Note: the PDK is modified. The flow below ran on IHP SG13G2 with a modified .lib file, in which the cells' delays, pin capacitances and power were randomly rescaled. The results are therefore not those of the original IHP SG13G2. The other PDK files (.lef, .gds, wire RC) are unchanged.

**config.mk**
```make
export PLATFORM = ihp-sg13g2
export DESIGN_NAME = y86_exec_ctrl
export DESIGN_NICKNAME = d
export VERILOG_FILES = /design/src/rtl/y86_exec_ctrl.sv
export SDC_FILE = /design/constraint.sdc
export NUM_CORES = 1
export LEC_CHECK = 0
export BUFFER_PORTS_ARGS = -buffer_cell sg13g2_buf_2
export CAP_MARGIN = 20
export CORE_UTILIZATION = 53
export CTS_CLUSTER_SIZE = 7
export DETAILED_ROUTE_END_ITERATION = 16
export HOLD_SLACK_MARGIN = 0.03
export LIB_FILES = /design/modified/sg13g2_stdcell_typ_1p20V_25C.lib
export PLACE_DENSITY = 0.89
export SLEW_MARGIN = 5
export SYNTH_ARGS = -nofsm -noshare
export SYNTH_HDL_FRONTEND = slang
export SYNTH_SLANG_ARGS = --single-unit
```
**constraint.sdc**
```tcl
create_clock -name clk -period 1.98 [get_ports clk]
set_clock_uncertainty 0.2 [all_clocks]
set_input_delay 0.297 -clock clk [delete_from_list [all_inputs] [get_ports clk]]
set_output_delay 0.297 -clock clk [all_outputs]
set_load 0.02 [all_outputs]
```
**src/rtl/y86_exec_ctrl.sv**
```systemverilog
// Y86-64 execute-stage controller.
// Holds the E pipeline register, selects ALU operands and function, owns the
// condition-code register, and evaluates jump/cmov conditions.
//
// state    | meaning
// ---------+-------------------------------------------------------------
// S_RUN    | normal operation, OPq may update CC
// S_FROZEN | a non-AOK status reached writeback; CC held until rst
module y86_exec_ctrl #(
  parameter int         WIDTH    = 64,
  parameter logic [2:0] STAT_AOK = 3'd1
) (
  input  logic             clk,
  input  logic             rst,
  input  logic             E_stall,
  input  logic             E_bubble,
  input  logic [2:0]       D_stat,
  input  logic [3:0]       D_icode,
  input  logic [3:0]       D_ifun,
  input  logic [WIDTH-1:0] D_valA,
  input  logic [WIDTH-1:0] D_valB,
  input  logic [WIDTH-1:0] D_valC,
  input  logic [3:0]       D_dstE,
  input  logic [3:0]       D_dstM,
  input  logic [2:0]       m_stat,
  input  logic [2:0]       W_stat,
  input  logic [WIDTH-1:0] alu_valE,
  input  logic [2:0]       alu_cc,
  output logic [WIDTH-1:0] aluA,
  output logic [WIDTH-1:0] aluB,
  output logic [3:0]       alufun,
  output logic             set_cc,
  output logic [WIDTH-1:0] e_valE,
  output logic [WIDTH-1:0] e_valA,
  output logic [3:0]       e_dstE,
  output logic [3:0]       e_dstM,
  output logic             e_Cnd,
  output logic [3:0]       e_icode,
  output logic [2:0]       e_stat,
  output logic [2:0]       cc_q,
  output logic             frozen
);

  localparam logic [0:0] S_RUN    = 1'b0;
  localparam logic [0:0] S_FROZEN = 1'b1;

  localparam logic [3:0] I_NOP   = 4'h1;
  localparam logic [3:0] I_RRMOV = 4'h2;
  localparam logic [3:0] I_IRMOV = 4'h3;
  localparam logic [3:0] I_RMMOV = 4'h4;
  localparam logic [3:0] I_MRMOV = 4'h5;
  localparam logic [3:0] I_OPQ   = 4'h6;
  localparam logic [3:0] I_JXX   = 4'h7;
  localparam logic [3:0] I_CALL  = 4'h8;
  localparam logic [3:0] I_RET   = 4'h9;
  localparam logic [3:0] I_PUSH  = 4'hA;
  localparam logic [3:0] I_POP   = 4'hB;
  localparam logic [3:0] R_NONE  = 4'hF;

  localparam logic [WIDTH-1:0] C_POS8 = WIDTH'(8);
  localparam logic [WIDTH-1:0] C_NEG8 = {{(WIDTH-4){1'b1}}, 4'b1000};

  logic [2:0]       r_E_stat;
  logic [3:0]       r_E_icode;
  logic [3:0]       r_E_ifun;
  logic [WIDTH-1:0] r_E_valA;
  logic [WIDTH-1:0] r_E_valB;
  logic [WIDTH-1:0] r_E_valC;
  logic [3:0]       r_E_dstE;
  logic [3:0]       r_E_dstM;
  logic [2:0]       r_cc;
  logic [0:0]       r_state;

  logic w_zf, w_sf, w_of, w_lt, w_cond;

  // E pipeline register: reset, then stall (hold), then bubble (nop), then capture
  always_ff @(posedge clk) begin
    if (rst || (!E_stall && E_bubble)) begin
      r_E_stat  <= STAT_AOK;
      r_E_icode <= I_NOP;
      r_E_ifun  <= 4'h0;
      r_E_valA  <= '0;
      r_E_valB  <= '0;
      r_E_valC  <= '0;
      r_E_dstE  <= R_NONE;
      r_E_dstM  <= R_NONE;
    end else if (!E_stall) begin
      r_E_stat  <= D_stat;
      r_E_icode <= D_icode;
      r_E_ifun  <= D_ifun;
      r_E_valA  <= D_valA;
      r_E_valB  <= D_valB;
      r_E_valC  <= D_valC;
      r_E_dstE  <= D_dstE;
      r_E_dstM  <= D_dstM;
    end
  end

  // CC register and freeze FSM; a stalled OPq writes CC only when it leaves E
  always_ff @(posedge clk) begin
    if (rst) begin
      r_cc    <= 3'b100;
      r_state <= S_RUN;
    end else begin
      if (set_cc && !E_stall) r_cc <= alu_cc;
      if (W_stat != STAT_AOK) r_state <= S_FROZEN;
    end
  end

  // Operand/function select and CC write enable
  always_comb begin
    aluA = '0;
    aluB = '0;
    case (r_E_icode)
      I_RRMOV, I_OPQ:          aluA = r_E_valA;
      I_IRMOV, I_RMMOV, I_MRMOV: aluA = r_E_valC;
      I_CALL, I_PUSH:          aluA = C_NEG8;
      I_RET, I_POP:            aluA = C_POS8;
      default:                 aluA = '0;
    endcase
    case (r_E_icode)
      I_RMMOV, I_MRMOV, I_OPQ, I_CALL, I_RET, I_PUSH, I_POP: aluB = r_E_valB;
      default: aluB = '0;
    endcase
    alufun = (r_E_icode == I_OPQ) ? r_E_ifun : 4'h0;
    set_cc = (r_E_icode == I_OPQ) && (r_E_stat == STAT_AOK) &&
             (m_stat == STAT_AOK) && (W_stat == STAT_AOK) && (r_state == S_RUN);
  end

  // Jump/cmov condition from the CC value held before this cycle's update
  always_comb begin
    w_zf   = r_cc[2];
    w_sf   = r_cc[1];
    w_of   = r_cc[0];
    w_lt   = w_sf ^ w_of;
    w_cond = 1'b0;
    case (r_E_ifun)
      4'h0:    w_cond = 1'b1;
      4'h1:    w_cond = w_lt | w_zf;
      4'h2:    w_cond = w_lt;
      4'h3:    w_cond = w_zf;
      4'h4:    w_cond = ~w_zf;
      4'h5:    w_cond = ~w_lt;
      4'h6:    w_cond = ~w_lt & ~w_zf;
      default: w_cond = 1'b0;
    endcase
  end

  assign e_Cnd   = ((r_E_icode == I_RRMOV) || (r_E_icode == I_JXX)) ? w_cond : 1'b0;
  assign e_dstE  = ((r_E_icode == I_RRMOV) && !e_Cnd) ? R_NONE : r_E_dstE;
  assign e_valE  = alu_valE;
  assign e_valA  = r_E_valA;
  assign e_dstM  = r_E_dstM;
  assign e_icode = r_E_icode;
  assign e_stat  = r_E_stat;
  assign cc_q    = r_cc;
  assign frozen  = (r_state == S_FROZEN);

endmodule

```
**ihp-sg13g2_excerpts/config.mk**
```make
# From ihp-sg13g2/config.mk (excerpt)
# A value set with ?= is a default, which the design's own settings replace.
export DONT_USE_CELLS += \
sg13g2_lgcp_1 \
sg13g2_sighold \
sg13g2_slgcp_1 \
sg13g2_dfrbp_2
export MIN_ROUTING_LAYER    ?= Metal2
export MAX_ROUTING_LAYER    ?= Metal5
```
**ihp-sg13g2_excerpts/tech.lef**
```lef
# From ihp-sg13g2/lef/sg13g2_tech.lef (excerpt)
LAYER Metal1
  TYPE ROUTING ;
  DIRECTION HORIZONTAL ;
  PITCH 0.42 ;
  WIDTH 0.16 ;
END Metal1
LAYER Metal2
  TYPE ROUTING ;
  DIRECTION VERTICAL ;
  PITCH 0.48 ;
  WIDTH 0.20 ;
END Metal2
LAYER Metal3
  TYPE ROUTING ;
  DIRECTION HORIZONTAL ;
  PITCH 0.42 ;
  WIDTH 0.20 ;
END Metal3
LAYER Metal4
  TYPE ROUTING ;
  DIRECTION VERTICAL ;
  PITCH 0.48 ;
  WIDTH 0.20 ;
END Metal4
LAYER Metal5
  TYPE ROUTING ;
  DIRECTION HORIZONTAL ;
  PITCH 0.42 ;
  WIDTH 0.20 ;
END Metal5
# From ihp-sg13g2/lef/sg13g2_stdcell.lef (excerpt)
SITE CoreSite
  CLASS CORE ;
  SIZE 0.48 BY 3.78 ;
END CoreSite
```
**ihp-sg13g2_excerpts/setRC.tcl**
```tcl
# From ihp-sg13g2/setRC.tcl (excerpt)
# Resistance in kohm and capacitance in pF, per um of wire. Final timing uses extracted values instead.
set_layer_rc -layer Metal2 -resistance 2.53519E-03 -capacitance 1.69121E-04
set_layer_rc -layer Metal3 -resistance 1.54329E-03 -capacitance 1.82832E-04
set_layer_rc -layer Metal4 -resistance 6.31424E-04 -capacitance 1.66454E-04
set_layer_rc -layer Metal5 -resistance 6.84051E-04 -capacitance 8.57431E-05
set_wire_rc -signal -resistance 2.07259E-03 -capacitance 1.73072E-04
set_wire_rc -clock -resistance 2.48603E-03 -capacitance 1.44812E-04
```
**ihp-sg13g2_excerpts/modified/cells.lib**
```liberty
/* modified .lib (not the original values) */
/* Excerpt of the modified library that the flow read. It holds, for a selection of cell families,
   the type with the most instances after synthesis of run 1. It also covers part of the worst setup
   path after synthesis of run 1. Some of that path's arcs have their delay table, with only the
   index points near the path's slews and loads. The other tables are samples, cut to their first
   index points. Other cells, attributes and tables are omitted. */
/* /design/modified/sg13g2_stdcell_typ_1p20V_25C.lib (modified) */
library (sg13g2_stdcell_typ_1p20V_25C) {
  delay_model : table_lookup;
  capacitive_load_unit (1,pf);
  leakage_power_unit : "1pW";
  time_unit : "1ns";
  voltage_unit : "1V";
  nom_voltage : 1.2;
  power_lut_template (POWER_7x7ds1) {
    variable_1 : input_transition_time;
    variable_2 : total_output_net_capacitance;
  }
  lu_table_template (TIMING_DELAY_7x7ds1) {
    variable_1 : input_net_transition;
    variable_2 : total_output_net_capacitance;
  }
  power_lut_template (passive_POWER_7x1ds1) {
    variable_1 : input_transition_time;
  }
  cell (sg13g2_a21oi_1) {
    area : 9.072;
    cell_leakage_power : 116.767;
    pin (Y) {
      direction : "output";
      function : "!((A1*A2)+B1)";
      internal_power () {
        related_pin : "B1";
        rise_power (POWER_7x7ds1) {
          index_1 ("0.0186, 0.0966, 0.174");
          index_2 ("0.001, 0.0234");
          values ( \
            "0.00196225, 0.00235377", \
            "0.00191024, 0.00213601", \
            "0.00204499, 0.00206903" \
          );
        }
      }
    }
    pin (A1) {
      direction : "input";
      capacitance : 0.00250155;
      rise_capacitance : 0.00247831;
      fall_capacitance : 0.00252479;
    }
    pin (A2) {
      direction : "input";
      capacitance : 0.00253108;
      rise_capacitance : 0.00256953;
      fall_capacitance : 0.00249262;
    }
    pin (B1) {
      direction : "input";
      capacitance : 0.00238898;
      rise_capacitance : 0.0024475;
      fall_capacitance : 0.00233047;
    }
  }
  cell (sg13g2_a21oi_2) {
    area : 14.5152;
    pin (Y) {
      direction : "output";
      function : "!((A1*A2)+B1)";
      timing () {
        related_pin : "A2";
        timing_sense : negative_unate;
        timing_type : combinational;
        cell_fall (TIMING_DELAY_7x7ds1) {
          index_1 ("0.0186, 0.0966, 0.174");
          index_2 ("0.001, 0.0468");
          values ( \
            "0.0423541, 0.143442", \
            "0.0714485, 0.182324", \
            "0.0901021, 0.215883" \
          );
        }
      }
    }
    pin (A1) {
      direction : "input";
      capacitance : 0.00482482;
      rise_capacitance : 0.00477923;
      fall_capacitance : 0.00487041;
    }
    pin (A2) {
      direction : "input";
      capacitance : 0.00504663;
      rise_capacitance : 0.00512223;
      fall_capacitance : 0.00497104;
    }
    pin (B1) {
      direction : "input";
      capacitance : 0.00468129;
      rise_capacitance : 0.00479877;
      fall_capacitance : 0.0045638;
    }
  }
  cell (sg13g2_and2_1) {
    area : 9.072;
    cell_leakage_power : 141.738;
    pin (X) {
      direction : "output";
      function : "(A*B)";
      timing () {
        related_pin : "A";
        timing_sense : positive_unate;
        timing_type : combinational;
        cell_rise (TIMING_DELAY_7x7ds1) {
          index_1 ("0.0186, 0.0966, 0.174");
          index_2 ("0.001, 0.0234");
          values ( \
            "0.0570158, 0.116171", \
            "0.084699, 0.144691", \
            "0.102865, 0.163568" \
          );
        }
      }
      internal_power () {
        related_pin : "B";
        rise_power (POWER_7x7ds1) {
          index_1 ("0.0186, 0.0966, 0.174");
          index_2 ("0.001, 0.0234");
          values ( \
            "0.00953554, 0.0100267", \
            "0.0092347, 0.00967434", \
            "0.00917989, 0.00954637" \
          );
        }
      }
    }
    pin (A) {
      direction : "input";
      capacitance : 0.00231373;
      rise_capacitance : 0.00231538;
      fall_capacitance : 0.00231207;
    }
    pin (B) {
      direction : "input";
      capacitance : 0.00230787;
      rise_capacitance : 0.00235644;
      fall_capacitance : 0.00225929;
    }
  }
  cell (sg13g2_buf_1) {
    area : 7.2576;
    cell_leakage_power : 78.3251;
    pin (X) {
      direction : "output";
      function : "A";
    }
    pin (A) {
      direction : "input";
      capacitance : 0.00205968;
      rise_capacitance : 0.00208638;
      fall_capacitance : 0.00203299;
    }
  }
  cell (sg13g2_buf_8) {
    area : 23.5872;
    pin (X) {
      direction : "output";
      function : "A";
      timing () {
        related_pin : "A";
        timing_sense : positive_unate;
        timing_type : combinational;
        cell_rise (TIMING_DELAY_7x7ds1) {
          index_1 ("0.0186, 0.0966, 0.174");
          index_2 ("0.001, 0.1872, 0.312");
          values ( \
            "0.0653684, 0.150592, 0.201916", \
            "0.109604, 0.196203, 0.247353", \
            "0.138383, 0.22728, 0.27832" \
          );
        }
        cell_fall (TIMING_DELAY_7x7ds1) {
          index_1 ("0.0186, 0.0966");
          index_2 ("0.001, 0.1872");
          values ( \
            "0.0737577, 0.150443", \
            "0.117232, 0.195333" \
          );
        }
      }
    }
    pin (A) {
      direction : "input";
      capacitance : 0.00779486;
      rise_capacitance : 0.00792505;
      fall_capacitance : 0.00766468;
    }
  }
  cell (sg13g2_dfrbpq_1) {
    area : 48.9888;
    cell_leakage_power : 418.623;
    pin (Q) {
      direction : "output";
      function : "IQ";
      timing () {
        related_pin : "CLK";
        timing_sense : non_unate;
        timing_type : rising_edge;
        cell_rise (TIMING_DELAY_7x7ds1) {
          index_1 ("0.0186, 0.0966, 0.174");
          index_2 ("0.0234, 0.039");
          values ( \
            "0.217125, 0.259575", \
            "0.254508, 0.297071", \
            "0.279545, 0.322098" \
          );
        }
      }
    }
    pin (CLK) {
      direction : "input";
      capacitance : 0.00268659;
      rise_capacitance : 0.00288027;
      fall_capacitance : 0.00246063;
      internal_power () {
        rise_power (passive_POWER_7x1ds1) {
          index_1 ("0.0186, 0.0966, 0.174");
          values ( \
            "0.00762229, 0.00735574, 0.00737396" \
          );
        }
      }
    }
    pin (D) {
      direction : "input";
      capacitance : 0.00137703;
      rise_capacitance : 0.00136724;
      fall_capacitance : 0.00138683;
    }
    pin (RESET_B) {
      direction : "input";
      capacitance : 0.00493406;
      rise_capacitance : 0.00494369;
      fall_capacitance : 0.00492603;
    }
    ff (IQ,IQN) {
      clear : "RESET_B'";
      clocked_on : "CLK";
      next_state : "D";
    }
  }
  cell (sg13g2_inv_1) {
    area : 5.4432;
    cell_leakage_power : 61.7431;
    pin (Y) {
      direction : "output";
      function : "!(A)";
      timing () {
        related_pin : "A";
        timing_sense : negative_unate;
        timing_type : combinational;
        cell_fall (TIMING_DELAY_7x7ds1) {
          index_1 ("0.0966, 0.174, 0.3294");
          index_2 ("0.001, 0.0234");
          values ( \
            "0.0408747, 0.121385", \
            "0.051919, 0.156452", \
            "0.0658871, 0.208925" \
          );
        }
      }
    }
    pin (A) {
      direction : "input";
      capacitance : 0.00312552;
      rise_capacitance : 0.00318193;
      fall_capacitance : 0.00306912;
    }
  }
  cell (sg13g2_mux2_1) {
    area : 18.144;
    cell_leakage_power : 295.607;
    pin (X) {
      direction : "output";
      function : "(!S*A0)+(S*A1)";
      timing () {
        related_pin : "A0";
        timing_sense : positive_unate;
        timing_type : combinational;
        cell_rise (TIMING_DELAY_7x7ds1) {
          index_1 ("0.0186, 0.0966, 0.174");
          index_2 ("0.001, 0.0234, 0.039");
          values ( \
            "0.0536561, 0.101618, 0.131766", \
            "0.0777754, 0.125964, 0.156177", \
            "0.0941884, 0.142983, 0.173293" \
          );
        }
      }
    }
    pin (A0) {
      direction : "input";
      capacitance : 0.00314202;
      rise_capacitance : 0.00319;
      fall_capacitance : 0.00309403;
    }
    pin (A1) {
      direction : "input";
      capacitance : 0.00325961;
      rise_capacitance : 0.0033074;
      fall_capacitance : 0.00321182;
    }
    pin (S) {
      direction : "input";
      capacitance : 0.00570685;
      rise_capacitance : 0.00575915;
      fall_capacitance : 0.00565455;
    }
  }
  cell (sg13g2_nand2_1) {
    area : 7.2576;
    cell_leakage_power : 73.9335;
    pin (Y) {
      direction : "output";
      function : "!(A*B)";
    }
    pin (A) {
      direction : "input";
      capacitance : 0.0023376;
      rise_capacitance : 0.00237139;
      fall_capacitance : 0.00230382;
    }
    pin (B) {
      direction : "input";
      capacitance : 0.00241228;
      rise_capacitance : 0.00250778;
      fall_capacitance : 0.00231676;
    }
  }
  cell (sg13g2_nand3b_1) {
    area : 12.7008;
    pin (Y) {
      direction : "output";
      function : "!(!A_N*B*C)";
      timing () {
        related_pin : "A_N";
        timing_sense : positive_unate;
        timing_type : combinational;
        cell_rise (TIMING_DELAY_7x7ds1) {
          index_1 ("0.0186, 0.0966");
          index_2 ("0.001, 0.0234");
          values ( \
            "0.0647913, 0.14101", \
            "0.104249, 0.181215" \
          );
        }
      }
    }
    pin (A_N) {
      direction : "input";
      capacitance : 0.00180027;
      rise_capacitance : 0.00182454;
      fall_capacitance : 0.001776;
    }
    pin (B) {
      direction : "input";
      capacitance : 0.0024082;
      rise_capacitance : 0.00249382;
      fall_capacitance : 0.00232258;
    }
    pin (C) {
      direction : "input";
      capacitance : 0.00242177;
      rise_capacitance : 0.00252003;
      fall_capacitance : 0.00232351;
    }
  }
  cell (sg13g2_nor2_1) {
    area : 7.2576;
    cell_leakage_power : 60.5342;
    pin (Y) {
      direction : "output";
      function : "!(A+B)";
      timing () {
        related_pin : "A";
        timing_sense : negative_unate;
        timing_type : combinational;
        cell_rise (TIMING_DELAY_7x7ds1) {
          index_1 ("0.0186, 0.0966");
          index_2 ("0.001, 0.0234");
          values ( \
            "0.0260077, 0.107209", \
            "0.0406786, 0.126505" \
          );
        }
      }
    }
    pin (A) {
      direction : "input";
      capacitance : 0.00258458;
      rise_capacitance : 0.00256035;
      fall_capacitance : 0.0026088;
    }
    pin (B) {
      direction : "input";
      capacitance : 0.0024812;
      rise_capacitance : 0.00254385;
      fall_capacitance : 0.00241854;
    }
  }
  cell (sg13g2_o21ai_1) {
    area : 9.072;
    cell_leakage_power : 160.833;
    pin (Y) {
      direction : "output";
      function : "!((A1+A2)*B1)";
      timing () {
        related_pin : "A1";
        timing_sense : negative_unate;
        timing_type : combinational;
        cell_rise (TIMING_DELAY_7x7ds1) {
          index_1 ("0.0186, 0.0966, 0.174");
          index_2 ("0.001, 0.0234");
          values ( \
            "0.0655047, 0.219154", \
            "0.0934413, 0.250911", \
            "0.111606, 0.27809" \
          );
        }
      }
    }
    pin (A1) {
      direction : "input";
      capacitance : 0.00340527;
      rise_capacitance : 0.00349882;
      fall_capacitance : 0.00331171;
    }
    pin (A2) {
      direction : "input";
      capacitance : 0.00337401;
      rise_capacitance : 0.00356282;
      fall_capacitance : 0.0031852;
    }
    pin (B1) {
      direction : "input";
      capacitance : 0.00324173;
      rise_capacitance : 0.00333262;
      fall_capacitance : 0.00315084;
    }
  }
  cell (sg13g2_or2_1) {
    area : 9.072;
    cell_leakage_power : 114.895;
    pin (X) {
      direction : "output";
      function : "(A+B)";
      timing () {
        related_pin : "A";
        timing_sense : positive_unate;
        timing_type : combinational;
        cell_rise (TIMING_DELAY_7x7ds1) {
          index_1 ("0.0186, 0.0966");
          index_2 ("0.001, 0.0234");
          values ( \
            "0.0620034, 0.134575", \
            "0.102883, 0.176031" \
          );
        }
      }
    }
    pin (A) {
      direction : "input";
      capacitance : 0.00254281;
      rise_capacitance : 0.00253308;
      fall_capacitance : 0.00255254;
    }
    pin (B) {
      direction : "input";
      capacitance : 0.00236603;
      rise_capacitance : 0.00241943;
      fall_capacitance : 0.00231263;
    }
  }
  cell (sg13g2_tiehi) {
    area : 7.2576;
    cell_leakage_power : 62.7114;
    pin (L_HI) {
      direction : "output";
      function : "1";
    }
  }
  cell (sg13g2_xnor2_1) {
    area : 14.5152;
    cell_leakage_power : 186.976;
    pin (Y) {
      direction : "output";
      function : "!(A^B)";
      timing () {
        related_pin : "A";
        timing_sense : non_unate;
        timing_type : combinational;
        cell_rise (TIMING_DELAY_7x7ds1) {
          index_1 ("0.0186, 0.0966");
          index_2 ("0.001, 0.0234");
          values ( \
            "0.041885, 0.14354", \
            "0.0630921, 0.168309" \
          );
        }
      }
    }
    pin (A) {
      direction : "input";
      capacitance : 0.00635262;
      rise_capacitance : 0.00639013;
      fall_capacitance : 0.00631512;
    }
    pin (B) {
      direction : "input";
      capacitance : 0.00574979;
      rise_capacitance : 0.00577386;
      fall_capacitance : 0.00572572;
    }
  }
}
```
The following results are with the modified .lib, not the original.
After elaboration in Yosys (flattened, before gate mapping)
Index checks and enable logic that the tools add are counted.
- output and inout port bits: 281
- input bits: 288
- flip-flop bits (word level): 215
- multiplexer cells: 6
- equal/unequal tests: 20
- bitwise operators: 6
- reductions and logical operators: 17
- operator list (operator ; count):
    64-bit one-hot mux with 4 select lines ; 1
    64-bit two-way mux ; 1
    4-bit by 3-bit equality test with 1-bit output, second input constant ; 7
    4-bit by 2-bit equality test with 1-bit output, second input constant ; 4
    4-bit equality test, second input constant ; 4
    3-bit by 1-bit equality test with 1-bit output, second input constant ; 3
    4-bit two-way mux ; 2
    1-bit logical AND ; 7
    1-bit one-hot mux with 7 select lines ; 1
    7-bit OR reduction ; 1
    2-bit OR reduction ; 3
    4-bit by 1-bit equality test with 1-bit output, second input constant ; 1
    4-bit logical NOT ; 1
    3-bit by 1-bit != test with 1-bit output, second input constant ; 1
    1-bit NOT ; 3
    3-bit OR reduction ; 1
    1-bit logical NOT ; 2
    1-bit logical OR ; 2
    1-bit bitwise AND ; 1
    1-bit two-way mux ; 1
    1-bit OR ; 1
    1-bit XOR ; 1

Longest topological paths before layout
Gate-level depths: netlist of run 1.
- depth in word-level cells: 8
- mapped depth: 7

Worst setup path after synthesis of run 1
No wires, ideal clock.
- kind: register to output
- from: reg r_E_icode[2], in the netlist e_icode[2]
- to: out aluA[29]
- data arrival time: 984 ps
- path slack: 499 ps
- stages on the path, launching flop included: 8
- required time: 1483 ps
- path buffers: 3
- cells stage by stage: dfrbpq_1 -> buf_8 -> nand3b_1 -> a21oi_2 -> buf_8 -> buf_8 -> a221oi_1 -> inv_1
- word-level cells in the longest chain between the ends: 3
- RTL lines (item ; line ; source):
    start: declaration ; 64 ; logic [3:0] r_E_icode;
    start signal: assignment ; 89 ; r_E_icode <= D_icode;
    4-bit by 3-bit equality test with 1-bit output (tied with other cells) ; 114 ; case (r_E_icode)
    3-bit OR reduction / 2-bit OR reduction (equally long branches) ; 114 ;
    64-bit one-hot mux with 4 select lines * ; 114 ;
    end: declaration ; 29 ; output logic [WIDTH-1:0] aluA,
Every way passes the cells marked *; elsewhere a longest branch is shown, timed or not.

Final worst setup path of run 1
- from: reg r_E_icode[1], in the netlist e_icode[1]
- to: out aluA[39]
The elaborated chain is that of the path after synthesis.

Use of the excerpt's cells after synthesis of run 1
- cells by type (cell ; count ; area (um^2)):
    dfrbpq_1 ; 215 ; 10532.6
    nor2_1 ; 212 ; 1538.6
    a21oi_1 ; 206 ; 1868.8
    and2_1 ; 201 ; 1823.5
    buf_1 ; 90 ; 653.2
    inv_1 ; 75 ; 408.2
    o21ai_1 ; 17 ; 154.2
    buf_8 ; 15 ; 353.8
    nand2_1 ; 15 ; 108.9
    mux2_1 ; 3 ; 54.4
    xnor2_1 ; 2 ; 29.0
    nand3b_1 ; 2 ; 25.4
    or2_1 ; 2 ; 18.1
    a21oi_2 ; 1 ; 14.5
    tiehi ; 1 ; 7.3
    other types (14) ; 220 ; 2407.6
    all cells ; 1277 ; 19998.2

Worst setup path after synthesis of run 1, arc by arc
No wires, ideal clock.
- kind: register to output
- clock arrival at the launching flip-flop: 0.0000 ns
- arcs (cell ; timing arc ; edges ; slew at the input (ns) ; fanout ; load (pF) ; cell delay (ns)):
    dfrbpq_1 ; CLK to Q ; rise to rise ; 0.0000 ; 2 ; 0.0279 ; 0.2205
    buf_8 ; A to X ; rise to rise ; 0.1188 ; 6 ; 0.0194 ; 0.1265
    nand3b_1 ; A_N to Y ; rise to rise ; 0.0327 ; 1 ; 0.0051 ; 0.0860
    a21oi_2 ; A2 to Y ; rise to fall ; 0.0670 ; 1 ; 0.0077 ; 0.0760
    buf_8 ; A to X ; fall to fall ; 0.0499 ; 9 ; 0.0533 ; 0.1129
    buf_8 ; A to X ; fall to fall ; 0.0423 ; 10 ; 0.0247 ; 0.0968
    a221oi_1 ; A2 to Y ; fall to rise ; 0.0300 ; 1 ; 0.0032 ; 0.1482
    inv_1 ; A to Y ; rise to fall ; 0.1165 ; 1 ; 0.0200 ; 0.1172
- data arrival time: 0.9841 ns
- required time: 1.4830 ns
- path slack: 0.4989 ns

The following results are with the modified .lib, not the original.
==> impl_metrics.toml, run 1 <==
[run_status]
status = "complete, but fails checks"
violations = "negative setup slack"

[clock_tree]
clock-sinks = 215
numCtsBuffers = 40
cts_tree = "built"
clk_pin_slew_worst_paths_ps = 30
cts.htree.levels = 3
clockRootBuffer = "buf_8"
clk_path_buf_depth = 3
insertion_delay_ps = 340

[layout]
area_growth_pct = 57.9
finalNetCount = 2490
drive_above_1_share_pct = 25.4
antennaDiodeCount = 0
finish.instance_area_um2 = 31600
fillers = 1058
final_cell_mix = "438 x buf_2, 219 x dlygate4sd3_1, 215 x tiehi"
final_common_cell = "buf_2"
fin_util_pct = 84.5

[critical_path]
crit_type = "reg2out"
r2r_slack_ps = 590
slowest_delay_ps = 230
cp-start-kind = "flip-flop"
worst_ep_arrival_time_ps = 1590
critPathMaxFanout = 8
path_common_cell = "buf_8"
crit_path_end_kind = "primary output"
required_ps = 1480
crit_slowest_cell = "a221oi_1"
worstPathCellList = "nand2b_1, a21oi_2, buf_8, buf_1, buf_8, a221oi_1, inv_1, buf_2"

[sta]
final.period_utilization_pct = 106
setup_viol = 19
hold_violations = 0
setup_ws_ps = -111
max_freq_mhz = 478
worst_pin_slew_ps = 333
drv_slew = 0
rsz0062_at_grt = "true"
fanout_violations = 0
period_needed_ps = 2090
maxSlewHeadroom_pct = 86.7

[logic_synthesis]
synth-seq-cells = 215
synth_top_area_cell = "dfrbpq_1"
syn_area_per_cell_um2 = 15.7
synth_area_um2 = 20000
yosys.area.top_type_share_pct = 52.7
yosys_warnings = 1
synth_cell_type_count = 29
ys_seq_area_share_pct = 52.7
ys_top_cells_by_area = "dfrbpq_1 53%, a21oi_1 9.3%, and2_1 9.1%"
synthCells = 1277

[floorplan]
die_w_um = 229
die_h_um = 229
nWellTaps = 0
core_area_um2 = 37400
initial_core_util_pct = 53.5
rows = 51
pin_count = 569
dieArea_um2 = 52600

[global_routing]
grt_pass1_vias = 12900
grt_pass1_wl_mm = 109
antenna_found_initial = 0
overflow = 0
track_usage_pct = 18.5
grt_max_degree = 9

[placement]
placed_cell_area_um2 = 25200
pre_cts_slack_ps = 139
gp_congestion = 0.614
dp_hpwl_mm = 45.3
place.port_buffers = 440

[routing]
firstDrtPassIters = 5
viasPerCell = 6.55
ant_nets = 0
avgRoutedWirePerCell_um = 38.0
drt-total-wl_mm = 83.7
drc = 0
vias = 14400
drt_iter0_markers = 2071

[hold_path]
min_path_type = "in2reg"

[power_and_ir_drop]
leakage_uw = 0.649
ir_drop_v = 0.00526
power_density_nw_per_um2 = 296

[run]
cap_violations = 0
repair_timing:
action | CTS | global route
setup buffers | 4 | 23
hold buffers | 218 | 1
hold endpoints to repair | 215 | 1
pin swaps | 6 | 35
gates resized for setup | 26 | 91
setup endpoints to repair | 95 | 108
sequential cells by signal, summed over array words and instances, names as in the netlist, 4 cells and up:
name,cells
e_valA,64
r_E_valB,64
r_E_valC,64
e_dstM,4
e_icode,4
r_E_dstE,4
r_E_ifun,4
power breakdown:
part | total (uW) | switching (uW) | internal (uW)
Sequential | 4300 | 99.5 | 4200
Combinational | 1320 | 681 | 637
Clock | 3730 | 1400 | 2330
cells in the mapped netlist, drive strengths merged:
library cell and count:
dfrbpq 215, nor2 212, a21oi 207, and2 201, buf 171, inv 75
nor2b 69, a221oi 61, o21ai 17, nand2 15, nand2b 12, a22oi 3
mux2 3, nor3 3, nand3b 2, nand4 2, nor4 2, or2 2
xnor2 2, a21o 1, and3 1, tiehi 1
final timing paths:
kind,start,end,cells past startpoint
hold reg to reg,r_E_valB[11]$_SDFFE_PP0N_,r_E_valB[11]$_SDFFE_PP0N_,3
setup / recovery,e_icode[1]$_SDFFE_PP0N_,aluA[39],8
setup reg to reg,e_icode[0]$_SDFFE_PP1N_,cc_q[2]$_SDFFE_PP1P_,5
hold / removal,rst,frozen$_SDFFE_PP0P_,3
cell type report:
cell class	count	area, um^2	share of cell area [%]
clock buffer	41	1660	5.27
clock inverter	1	7.26	0.0230
inverter	75	410	1.30
multi-input combinational	815	7420	23.5
sequential	215	10500	33.4
tie	215	1560	4.94
timing repair buffer	840	9970	31.6
stage by stage:
step / instances / hold WS [ps] / TNS [ps] / total power, uW
floorplan: 1491 / 92.3 / 0 / 4830
global placement: 1914 / 104 / 0 / 5100
detailed placement: 1915 / 108 / 0 / 5130
CTS: 2179 / 30.8 / 0 / 8970
global route: 2202 / 83.8 / -6610 / 9530
finish: 2202 / 96.9 / -671 / 9340
metal layers:
metal | share of wire [%] | GRT usage [%] | wire (um)
Metal2 | 48 | 50.3 | 39800
Metal3 | 34 | 22.2 | 28400
Metal4 | 18 | 5.00 | 15200
Metal5 | 0.23 | 0.107 | 192
logic make-up (layout without fill, tap and decap cells):
| kind of cell | after synthesis | in the layout | share of synthesized area (%) |
|---|---|---|---|
| and+or+nand+nor | 521 | 521 | 21.7 |
| AOI/OAI and AO/OA | 289 | 289 | 14.8 |
| buffers and inverters | 246 | 957 | 10.3 |
| DFF | 215 | 215 | 52.7 |
| muxes | 3 | 3 | 0.272 |
| xor gates and xnor gates | 2 | 2 | 0.145 |
| other | 1 | 215 | 0.0363 |
worst max-delay path, delay by kind of cell (launching register included):
family                 cells  cell delay, ps
buffers and inverters      5             610
and+or+nand+nor            1             120
AOI/OAI and AO/OA          2             320
DFF                        1             210
Note: power is estimated with default switching activity, not from simulation.
==> run 2: changes to the inputs <==
--- a/config.mk
+++ b/config.mk
@@ -7,12 +7,15 @@
 export LEC_CHECK = 0
 export BUFFER_PORTS_ARGS = -buffer_cell sg13g2_buf_2
 export CAP_MARGIN = 20
-export CORE_UTILIZATION = 53
+export CELL_PAD_IN_SITES_DETAIL_PLACEMENT = 0
+export CELL_PAD_IN_SITES_GLOBAL_PLACEMENT = 1
+export CORE_UTILIZATION = 39
+export CTS_CLUSTER_DIAMETER = 150
 export CTS_CLUSTER_SIZE = 7
 export DETAILED_ROUTE_END_ITERATION = 16
 export HOLD_SLACK_MARGIN = 0.03
 export LIB_FILES = /design/modified/sg13g2_stdcell_typ_1p20V_25C.lib
-export PLACE_DENSITY = 0.89
+export PLACE_DENSITY_LB_ADDON = 0.1
 export SLEW_MARGIN = 5
 export SYNTH_ARGS = -nofsm -noshare
 export SYNTH_HDL_FRONTEND = slang
The following results are with the modified .lib, not the original.
==> impl_metrics.toml, run 2 (synthesis results as in run 1) <==
[critical_path]
crit_path_end_kind = "primary output"
critPathMaxFanout = 8
required_ps = 1480
cp-start-kind = "flip-flop"
crit_type = "reg2out"
worst_ep_arrival_time_ps = 1430

[layout]
fin_util_pct = 61.1
antennaDiodeCount = 0
finalNetCount = 2488
area_growth_pct = 54.0
fin_cells = 2200
finish.instance_area_um2 = 30800
final_common_cell = "buf_2"
final_cell_mix = "459 x buf_2, 217 x dlygate4sd3_1, 215 x tiehi"
drive_above_1_share_pct = 24.4

[placement]
place.port_buffers = 440
placed_cells = 1931
gp_congestion = 0.608
dp_hpwl_mm = 45.6
placed_cell_area_um2 = 25200

[routing]
viasPerCell = 5.05
drc = 0
drt_iter0_markers = 507
metal2Wirelength_mm = 29.8
avgRoutedWirePerCell_um = 26.6
ant_nets = 0
wl_metal3_mm = 27.1
vias = 11100
firstDrtPassIters = 4
wl_metal4_mm = 1.53
drt-total-wl_mm = 58.4

[floorplan]
nWellTaps = 0
die_w_um = 261
core_area_um2 = 50400
dieArea_um2 = 68400
rows = 59
die_h_um = 261
initial_core_util_pct = 39.7
pin_count = 569

[power_and_ir_drop]
intPower_uw = 7100
ir_drop_v = 0.00785
power_density_nw_per_um2 = 293
seq_power_share_pct = 47.4
p_comb_share_pct = 12.3
power_switching_uw = 1920
leakage_uw = 1.45
switching_share_pct = 21.3
p_clk_share_pct = 40.4

[clock_tree]
insertion_delay_ps = 340
cts.htree.levels = 3
clock-sinks = 215
clk_pin_slew_worst_paths_ps = 30
numCtsBuffers = 40
clockRootBuffer = "buf_8"
clk_path_buf_depth = 3
cts_tree = "built"

[run]
cap_violations = 0

[global_routing]
grt_max_degree = 9
track_usage_pct = 10.9
overflow = 0
grt_pass1_wl_mm = 86.2
grt_pass1_vias = 11800
antenna_found_initial = 0

[sta]
period_needed_ps = 1930
maxSlewHeadroom_pct = 87.5
setup_viol = 0
worst_pin_slew_ps = 313
hold_violations = 0
final.period_utilization_pct = 97.4
fanout_violations = 0
rsz0062_at_grt = "true"
max_freq_mhz = 518
whs_ps = 53.3
drv_slew = 0

[hold_path]
min_path_type = "in2reg"

[run_status]
status = "complete, no violations"
[run 2: cell count changes in the layout (fill, tap and decap cells not counted), sizes merged]
| cell | before | now |
|---|---|---|
| dlygate4sd3 | 219 | 217 |
[run 2: final cells by class]
class                      count  area [um^2]
multi-input combinational    815         7410
timing repair buffer         838         9200
clock inverter                 1         7.26
sequential                   215        10500
fill                        2689        19600
inverter                      75          408
tie                          215         1560
clock buffer                  41         1660
[run 2: worst max-delay path, stage by stage, from the launching register on]
cell	delay, ps
dfrbpq_2	210
nand3b_1	150
a21oi_2	130
buf_8	150
buf_4	150
a221oi_1	100
inv_1	70
buf_2	130
[run 2: power groups by stage]
stage | Sequential, uW | Combinational, uW | Clock, uW
2_1_floorplan | 4310 | 519 | 0
3_3_place_gp | 4310 | 821 | 0
3_5_place_dp | 4310 | 826 | 0
4_1_cts | 4280 | 1080 | 3690
5_1_grt | 4290 | 1220 | 3860
6_report | 4270 | 1110 | 3640
[run 2: worst paths after layout]
check / slack [ps] / start / cells after the start / end
setup / recovery: 50 / e_icode[2]$_SDFFE_PP0N_ / 7 / aluA[6]
hold / removal: 50 / E_bubble / 3 / e_stat[0]$_SDFFE_PP1N_
setup reg to reg: 700 / e_icode[0]$_SDFFE_PP1N_ / 4 / cc_q[2]$_SDFFE_PP1P_
hold reg to reg: 110 / r_E_valB[28]$_SDFFE_PP0N_ / 3 / r_E_valB[28]$_SDFFE_PP0N_
[run 2: routing by layer]
metal	up-vias	part of all wire, %	GRT usage, %
Metal1	5906	-	-
Metal2	5011	51	25.6
Metal3	199	46	18.2
Metal4	0	2.6	0.593
Metal5	-	0	0
[run 2: what timing repair did]
item	4_1_cts	5_1_grt
pin swaps	1	17
resized for setup	32	31
setup endpoints to repair	106	97
endpoints found under the hold margin	215	0
hold buffers	217	0
setup buffers	0	10
[run 2: metrics by stage]
stage	worst slack (ps)	total power [uW]	setup TNS, ps
after floorplan	499	4830	0
after global placement	226	5130	0
after detailed placement	197	5140	0
after CTS	17.2	9050	0
after global routing	-85.1	9360	-1510
final	50.9	9020	0
==> run 3: changes to the inputs <==
--- a/config.mk
+++ b/config.mk
@@ -13,6 +13,7 @@
 export CTS_CLUSTER_DIAMETER = 150
 export CTS_CLUSTER_SIZE = 7
 export DETAILED_ROUTE_END_ITERATION = 16
+export GPL_TIMING_DRIVEN = 0
 export HOLD_SLACK_MARGIN = 0.03
 export LIB_FILES = /design/modified/sg13g2_stdcell_typ_1p20V_25C.lib
 export PLACE_DENSITY_LB_ADDON = 0.1
The following results are with the modified .lib, not the original.
==> impl_metrics.toml, run 3 (synthesis results as in run 1) <==
[routing]
metal2Wirelength_mm = 35.4
ant_nets = 0
viasPerCell = 5.03
drt-total-wl_mm = 69.9
avgRoutedWirePerCell_um = 29.5
wl_metal3_mm = 33.1
vias = 11900
drc = 0
wl_metal4_mm = 1.39
firstDrtPassIters = 4
drt_iter0_markers = 695

[layout]
area_growth_pct = 68.7
drive_above_1_share_pct = 28.1
multi_input_area_um2 = 7410
antennaDiodeCount = 0
fillers = 2447
finalNetCount = 2656
final_cell_mix = "505 x buf_2, 216 x dlygate4sd3_1, 215 x tiehi"
fin_util_pct = 66.9
seqCellArea_um2 = 10500
final_common_cell = "buf_2"

[clock_tree]
numCtsBuffers = 40
clk_pin_slew_worst_paths_ps = 30
cts_tree = "built"
clk_path_buf_depth = 3
cts.htree.levels = 3
clockRootBuffer = "buf_8"
clock-sinks = 215
insertion_delay_ps = 350

[run]
cap_violations = 0

[sta]
final.period_utilization_pct = 101
setup_ws_ps = -17.9
max_freq_mhz = 501
maxSlewHeadroom_pct = 86.7
rsz0062_at_grt = "true"
hold_violations = 0
setup_viol = 5
drv_slew = 0
fanout_violations = 0
whs_ps = 82.9
period_needed_ps = 2000
worst_pin_slew_ps = 333

[floorplan]
nWellTaps = 0
die_w_um = 261
core_area_um2 = 50400
initial_core_util_pct = 39.7
dieArea_um2 = 68400
rows = 59
pin_count = 569
die_h_um = 261

[run_status]
status = "complete, but fails checks"
violations = "negative setup slack"

[critical_path]
crit_type = "reg2out"
crit_slowest_cell = "dfrbpq_2"
path_common_cell = "buf_1"
required_ps = 1480
critPathMaxFanout = 5
worst_ep_arrival_time_ps = 1500
crit_path_end_kind = "primary output"
path_buf_inv = 7
cp-start-kind = "flip-flop"
path_delay_family = "buffers and inverters"
slowest_delay_ps = 190
worstPathCellList = "nand2b_1, buf_1, buf_1, buf_1, buf_1, buf_1, buf_1, nor2_1, o21ai_1, o21ai_1, buf_2"

[global_routing]
overflow = 0
antenna_found_initial = 0
grt_pass1_vias = 12400
grt_pass1_wl_mm = 98.6
track_usage_pct = 12.8
grt_max_degree = 9

[power_and_ir_drop]
leakage_uw = 1.31
power_density_nw_per_um2 = 277
ir_drop_v = 0.00546

[placement]
dp_hpwl_mm = 55.6
gp_congestion = 0.603
place.port_buffers = 502

[hold_path]
min_path_type = "in2reg"
## run 3: cell types whose count changed in the layout (fill, tap and decap cells not counted), moves of 2 or more
cell      change
buf_8        +71
buf_2        +46
dfrbpq_2      -2
dfrbpq_1      +2
buf_4         +2
buf_16       +13
buf_1        +37
## run 3: what timing repair did
action | 4_1_cts | 5_1_grt
cloned | 0 | 0
endpoints found under the hold margin | 215 | 0
endpoints found under the setup margin | 222 | 210
resized for setup | 95 | 91
hold buffers | 216 | 0
pin swaps | 10 | 47
setup buffers | 16 | 7
## run 3: final timing paths
path / cells after the start / from / end / slack [ps]
setup reg to reg: 7 / e_icode[1]$_SDFFE_PP0N_ / cc_q[0]$_SDFFE_PP0P_ / 710
hold / removal: 4 / rst / e_dstM[3]$_SDFFE_PP1N_ / 80
hold reg to reg: 3 / r_E_valB[24]$_SDFFE_PP0N_ / r_E_valB[24]$_SDFFE_PP0N_ / 110
setup / recovery: 11 / e_icode[1]$_SDFFE_PP0N_ / aluA[3] / -20
## run 3: worst reg2reg max path, stage delays in order (launching register included)
cell and delay (ps):
dfrbpq_2 200, buf_1 100, nand2b_2 60, buf_1 100
nor3_2 110, nand4_1 160, buf_4 150, mux2_1 90
## run 3: where the power goes
| group | switching [uW] | internal (uW) |
|---|---|---|
| sequential | 70.7 | 4200 |
| clock | 1330 | 2330 |
| combinational | 668 | 736 |
## run 3: per-stage QoR
stage,area [um^2],TNS (ps),setup WS [ps],instances,power [uW]
2_1_floorplan,21600,0,499,1491,4830
3_5_place_dp,26800,-64680,-514,2091,5320
3_3_place_gp,26100,0,335,1993,5250
6_report,33700,-54.7,-17.9,2368,9330
5_1_grt,33700,-4640,-185,2368,9640
4_1_cts,32800,-32.8,-17.5,2362,9280
## run 3: per-layer routing
metal | vias to the layer above | track usage, % | share of wire (%)
Metal1 | 6261 | - | -
Metal2 | 5467 | 30.2 | 51
Metal3 | 190 | 21.8 | 47
Metal4 | 2 | 0.259 | 2.0
Metal5 | - | 0 | 0
## run 3: layout make-up
cell class / count / area share (%)
clock inverters: 1 / 0.0215
clock buffers: 41 / 4.93
flip-flops and latches: 215 / 31.2
repair buffers: 838 / 30.5
tie cells: 215 / 4.62
plain buffers: 168 / 5.50
inverters: 75 / 1.21
multi-input cells: 815 / 22.0
